**config.mk**
```make
export PLATFORM = ihp-sg13g2
export DESIGN_NAME = apb_master_sequencer
export DESIGN_NICKNAME = d
export VERILOG_FILES = /design/src/rtl/apb_master_sequencer.sv
export SDC_FILE = /design/constraint.sdc
export NUM_CORES = 1
export LEC_CHECK = 0
export ABC_AREA = 1
export BUFFER_PORTS_ARGS = -buffer_cell sg13g2_buf_2
export CAP_MARGIN = 10
export CORE_ASPECT_RATIO = 1.1
export CORE_MARGIN = 20
export CORE_UTILIZATION = 40
export CTS_BUF_LIST = sg13g2_buf_8
export CTS_CLUSTER_DIAMETER = 40
export CTS_CLUSTER_SIZE = 5
export DETAILED_ROUTE_END_ITERATION = 8
export GPL_TIMING_DRIVEN = 1
export PLACE_DENSITY = 0.68
export SLEW_MARGIN = 20
export SYNTH_ARGS = -nofsm -noshare
export SYNTH_HDL_FRONTEND = slang
export SYNTH_SLANG_ARGS = --single-unit
```
**constraint.sdc**
```tcl
create_clock -name HCLK -period 2.5 [get_ports HCLK]
set_input_delay 0.125 -clock HCLK [delete_from_list [all_inputs] [get_ports HCLK]]
set_output_delay 0.125 -clock HCLK [all_outputs]
set_load 0.1 [all_outputs]
```
**src/rtl/apb_master_sequencer.sv**
```systemverilog
// Single-beat request to APB SETUP/ACCESS sequencer.
// Flags out-of-range slaves and PREADY timeouts so the upstream bridge always gets a response.
module apb_master_sequencer #(
    parameter int unsigned NUM_SLAVES = 2,
    parameter int unsigned TIMEOUT    = 255
) (
    input  logic        HCLK,
    input  logic        HRESETn,
    input  logic        req_valid,
    output logic        req_ready,
    input  logic        req_write,
    input  logic [31:0] req_addr,
    input  logic [31:0] req_wdata,
    output logic        rsp_valid,
    output logic [31:0] rsp_rdata,
    output logic        rsp_err,
    output logic [31:0] PADDR,
    output logic        PWRITE,
    output logic [31:0] PWDATA,
    output logic        psel_en,
    output logic        PENABLE,
    input  logic [31:0] PRDATA,
    input  logic        PREADY,
    input  logic        PSLVERR
);

    localparam int unsigned DW    = 32;
    localparam int unsigned CNT_W = 16;

    localparam logic [2:0] S_IDLE   = 3'd0;
    localparam logic [2:0] S_SETUP  = 3'd1;
    localparam logic [2:0] S_ACCESS = 3'd2;
    localparam logic [2:0] S_DERR   = 3'd3;
    localparam logic [2:0] S_RESP   = 3'd4;

    logic [2:0]       state;
    logic [2:0]       state_d;
    logic [CNT_W-1:0] cnt;
    logic [CNT_W-1:0] cnt_d;
    logic             rsp_err_d;
    logic [DW-1:0]    rsp_rdata_d;
    logic             accept;
    logic             decode_err;

    assign accept     = req_valid && req_ready;
    assign decode_err = 32'(req_addr[23:16]) >= NUM_SLAVES;

    // State and timeout counter
    always_ff @(posedge HCLK or negedge HRESETn) begin
        if (!HRESETn) begin
            state <= S_IDLE;
            cnt   <= '0;
        end else begin
            state <= state_d;
            cnt   <= cnt_d;
        end
    end

    // Next state plus the response payload computed on the way into RESP
    always_comb begin
        state_d     = state;
        cnt_d       = cnt;
        rsp_err_d   = 1'b0;
        rsp_rdata_d = '0;
        case (state)
            S_IDLE: begin
                if (accept) begin
                    state_d = decode_err ? S_DERR : S_SETUP;
                end
            end
            S_SETUP: begin
                state_d = S_ACCESS;
            end
            S_ACCESS: begin
                cnt_d = cnt + CNT_W'(1);
                // PREADY wins over the timeout on the final allowed cycle
                if (PREADY) begin
                    state_d   = S_RESP;
                    rsp_err_d = PSLVERR;
                    if (!PWRITE && !PSLVERR) begin
                        rsp_rdata_d = PRDATA;
                    end
                end else if (cnt == CNT_W'(TIMEOUT - 1)) begin
                    state_d   = S_RESP;
                    rsp_err_d = 1'b1;
                end
            end
            S_DERR: begin
                state_d   = S_RESP;
                rsp_err_d = 1'b1;
            end
            S_RESP: begin
                state_d = S_IDLE;
                cnt_d   = '0;
            end
            default: begin
                state_d = S_IDLE;
                cnt_d   = '0;
            end
        endcase
    end

    // Registered outputs, decoded from the next state
    always_ff @(posedge HCLK or negedge HRESETn) begin
        if (!HRESETn) begin
            req_ready <= 1'b0;
            psel_en   <= 1'b0;
            PENABLE   <= 1'b0;
            rsp_valid <= 1'b0;
            rsp_err   <= 1'b0;
            rsp_rdata <= '0;
            PADDR     <= '0;
            PWRITE    <= 1'b0;
            PWDATA    <= '0;
        end else begin
            req_ready <= (state_d == S_IDLE);
            psel_en   <= (state_d == S_SETUP) || (state_d == S_ACCESS);
            PENABLE   <= (state_d == S_ACCESS);
            rsp_valid <= (state_d == S_RESP);
            rsp_err   <= rsp_err_d;
            rsp_rdata <= rsp_rdata_d;
            if (accept) begin
                PADDR  <= req_addr;
                PWRITE <= req_write;
                PWDATA <= req_wdata;
            end
        end
    end

endmodule

```
-- After elaboration in Yosys (flattened, before gate mapping)
Cells that the tools add are included.
- register bits: 121
- bits of input ports: 102
- word-level logic and storage cells: 40
- output and inout bits: 102
- add/sub/neg operators: 1
- $lt $le $gt $ge: 1
- muxes and demuxes: 12
- reduce and logical (&&, ||, !) cells: 8
- eq/ne operators: 7
- operators with widths (cell ; count):
    2-to-1 mux 32 bit ; 3
    case mux 16 bit (2 select lines) ; 1
    adder 16 x 1 -> 16 bit, second input constant ; 1
    == test 16 x 8 -> 1 bit, second input constant ; 1
    case mux 3 bit (4 select lines) ; 1
    == test 3 x 2 -> 1 bit, second input constant ; 3
    2-to-1 mux 3 bit ; 3
    greater-or-equal comparator 8 x 2 -> 1 bit, second input constant ; 1
    == test 3 x 1 -> 1 bit, second input constant ; 2
    logical NOT 3 bit ; 2
    == test 3 bit, second input constant ; 1
    OR reduction 3 bit ; 1
    logical AND 1 bit ; 2
    logical NOT 1 bit ; 2
    2-to-1 mux 1 bit ; 2
    2-to-1 mux 2 bit ; 1
    case mux 1 bit (2 select lines) ; 1
    logical OR 1 bit ; 1

-- Longest topological paths before layout
- depth after elaboration: 6
- depth in mapped cells: 9
- depth with buffers taken out: 9

-- Worst setup path after synthesis
No wires, ideal clock.
- path kind: reg2reg
- start point: register req_ready
- end point: register psel_en
- clock period less this slack: 1.207 ns
- slack: 1.293 ns
- path buffers: 1
- data arrival time: 1.088 ns
- stages on the path, launching flop included: 8
- data required time: 2.381 ns
- library setup time: 0.119 ns
- cell sequence: dfrbpq_1 > nand2_1 > buf_2 > nor4_2 > o21ai_1 > nand3_1 > nand2_1 > nand2_1
- cells in the longest elaborated chain, start to end: 5
- elaborated cells between the ends (all ways): 6
- classes of those cells: eq/ne: 2; mux: 2; reduce/logical: 2
- ends and longest elaborated chain (what ; line ; source):
    start: declaration ; 10 ; output logic req_ready,
    start signal: assignment ; 116 ; req_ready <= (state_d == S_IDLE);
    logical AND 1 bit * ; 45 ; assign accept = req_valid && req_ready;
    2-to-1 mux 3 bit * ; 67 ; if (accept) begin
    case mux 3 bit (4 select lines) * ; 65 ; case (state)
    named net state_d[0] ; 37 ; logic [2:0] state_d;
    == test 3 x 1 -> 1 bit / == test 3 x 2 -> 1 bit (equally long branches) ; 117 ; psel_en <= (state_d == S_SETUP) || (state_d == S_ACCESS);
    logical OR 1 bit * ; 117 ;
    end signal: assignment ; 117 ;
    end: declaration ; 20 ; output logic psel_en,
Mark *: on every way through the listed nets, which the timed path passes. The rest lies on a longest branch.
A chain may end at the register's enable or synchronous reset.

-- Final worst setup path
- start point: register req_ready
- end point: register PADDR[13]
- cells in the longest elaborated chain, start to end: 1
- ends and longest elaborated chain (what ; line ; source):
    logical AND 1 bit ; 45 ;
    end signal: assignment ; 123 ; PADDR <= req_addr;
    end: declaration ; 17 ; output logic [31:0] PADDR,
No other way between the ends.

==> metrics.txt <==
status finished, violations left; violations in the final reports max-fanout violations; final critical delay including setup and external delays 1.38 ns; average instance area after synthesis 22.0 um2; Area growth syn-to-layout 43.5%; fraction of final layout cells sized beyond drive strength 1 0.371; placed wire-length estimate after detailed placement 15700 um; drt first pass iters 4; clock share of power 0.231; count of clock tree sinks 120; endpoint type of the worst setup path register; vias in the first global route around 4000; Power Internal 5640 uW; Std-Cell Core Area 20500 um2; total vias in the final route 3832; Die X-Extent about 180 um; Placed Area around 11000 um2; Synth area leaders sg13g2_dfrbpq_1 68%, sg13g2_mux2_1 12%, sg13g2_nor3_1 4.4%; wire length per cell about 29 um; maximum ir drop on the vdd rail about 7.7 mV; final hold vios 0; arrival time at the worst endpoint 1.56 ns; number of buffers between clock root and the deepest sink 3; count of nets after finishing between 800 and 900; cell count after synthesis about 390; worst hold-check slack ~0.025 ns; pin count of the biggest net entering global routing 17; Inserted Diodes 0; category of the most critical setup path reg -> reg; share of total power in combinational logic 0.364; detailed-routed wire length on Metal3 approximately 8700 um; sequential share of power 0.405; RSZ-0062 raised after global routing false; global-route usage over all layers 0.0793; crit path launch type register; final weighted congestion in routability-driven placement about 0.53; wire length of the first global-routing pass 30200 um; total of max-cap violations 0; path category of the worst min-delay check in -> reg; remaining number of nets flagged by the antenna check after routing 0; most common library cell in the layout ignoring fill and taps sg13g2_buf_2; initial antenna violation count 0; amount of wire on Metal4 after detailed routing between 400 and 500 um; H-Tree Depth 5; timing-limited maximum frequency between 700 and 800 MHz; post-synth design cell area roughly 8600 um2; clock insertion delay at the later pin of the skew report roughly 0.30 ns; relative slew slack 0.905; total power of the final layout 9050 uW; global route overflow 0; total of buffers placed on input and output ports between 200 and 250; number of pins with negative max-slew slack in the final report 0; number of max-fanout violations in the final report 1; placement row count 39; Yosys reg bits between 100 and 150; Yosys top cell area share 0.684; Inserted Clock Buffers a little under 50; DRC errors left 0; Seq/Total Area, Yosys 0.684; number of violations reported at the end of detailed-routing iteration 0 172; count of endpoints failing setup in the final report 0; required time of the worst setup path approximately 2.7 ns; area of all placed cells without fillers 12300 um2; CTS tree done; inserted tap cell count 0; sum of negative setup slack 0 ns; DR vias/cell 5.42; root buf cell sg13g2_buf_8; Die Footprint 34800 um2; net count of the mapped netlist a little under 500; utilization after layout 0.601; switching share of power 0.376; slew at the pin closest to its max-slew limit approximately 0.24 ns; Leakage Power approximately 0.6 uW; net switching power figure ~3400 uW; distinct cell type count of the synthesized netlist 22; peak fanout along the critical path 8; Resized cells post-CTS 0; most frequent cells in the layout 203 x sg13g2_buf_2, 120 x sg13g2_dfrbpq_1, 68 x sg13g2_inv_1, 58 x sg13g2_mux2_1, 49 x sg13g2_buf_8; total wire length after detailed routing between 20000 and 25000 um; length of routed wiring on Metal2 around 12000 um; cell taking the most area after synthesis sg13g2_dfrbpq_1; Final Skew approximately 0.011 ns; fin crit share 0.554; Initial Utilization 0.419; Die H about 190 um; cell area power density around 730 nW/um2; count of boundary I/O pins a little over 200; clock-pin transition on the worst setup and hold timing paths 0.02 ns; Yosys warning total 1
flip-flops by register name, indices dropped and copies added, names as in the netlist, 2 cells and up:
name and count:
state 2, PWDATA 32, PADDR 32, rsp_rdata 32
cnt 16
logic make-up (layout without fill, tap and decap cells):
group,after synthesis,after routing,synth area share
flops,120,120,0.684
compound gates,20,20,0.0211
simple gates,116,116,0.120
mux,58,58,0.122
buf+inv,77,393,0.0532
final cells by class:
class / count / area (um2)
Fill cell: 1018 / 8180
Sequential cell: 120 / 5880
Timing Repair Buffer: 275 / 2660
Clock buffer: 49 / 1160
Inverter: 61 / 334
Clock inverter: 8 / 43.5
Multi-Input combinational cell: 194 / 2260
layer usage:
layer   global-route usage  share of wire  up-vias
Metal1                   -              -     2002
Metal2               0.212           0.56     1760
Metal3               0.116           0.42       70
Metal4                   0          0.022        0
Metal5                   0              0        -
stage by stage:
step,setup slack (ns),std cells
3_3_place_gp,1.16,617
6_report,1.12,707
4_1_cts,1.10,706
5_1_grt,1.02,707
2_1_floorplan,1.29,391
3_5_place_dp,1.08,617
power groups by stage:
| stage | Combinational, uW | Sequential, uW | Clock, uW |
|---|---|---|---|
| 2_1_floorplan | 595 | 5600 | 0 |
| 3_3_place_gp | 3240 | 3680 | 0 |
| 3_5_place_dp | 3270 | 3690 | 0 |
| 4_1_cts | 3310 | 3670 | 2110 |
| 5_1_grt | 3430 | 3720 | 2220 |
| 6_report | 3290 | 3670 | 2090 |
timing repair:
| item | CTS | global route |
|---|---|---|
| endpoints found under the hold margin | 32 | 1 |
| setup buffers | 0 | 0 |
| hold buffers | 32 | 1 |
worst max-delay path, stage by stage, from the launching register on:
cell             delay, ns
sg13g2_dfrbpq_1       0.17
sg13g2_nand2_1        0.15
sg13g2_buf_1          0.24
sg13g2_buf_1          0.23
sg13g2_buf_1          0.26
sg13g2_mux2_1         0.22
synthesized netlist by cell type:
library cell     instances
sg13g2_dfrbpq_1        120
sg13g2_inv_1            60
sg13g2_mux2_1           58
sg13g2_nor3_1           42
sg13g2_nand2_1          23
sg13g2_nor2_1           21
sg13g2_buf_1            12
sg13g2_o21ai_1          11
sg13g2_nand3_1          10
sg13g2_a21oi_1           9
sg13g2_buf_2             4
sg13g2_nor2_2            4
sg13g2_nand4_1           3
sg13g2_nor2b_1           3
sg13g2_nor3_2            3
sg13g2_and3_1            2
sg13g2_and2_1            1
sg13g2_inv_2             1
sg13g2_nand2_2           1
sg13g2_nand2b_1          1
sg13g2_nor4_1            1
sg13g2_nor4_2            1
final timing paths:
check	start	endpoint	slack (ns)	cells after the start
max	req_ready	PADDR[13]	1.12	5
min	req_addr[12]	PADDR[12]	0.03	2
max reg2reg	req_ready	PADDR[13]	1.12	5
min reg2reg	cnt[14]	cnt[14]	0.29	2
max in group asynchronous	HRESETn	rsp_rdata[23]	1.63	4
min in group asynchronous	HRESETn	rsp_valid	0.06	1
Note: power is estimated with default switching activity, not from simulation.
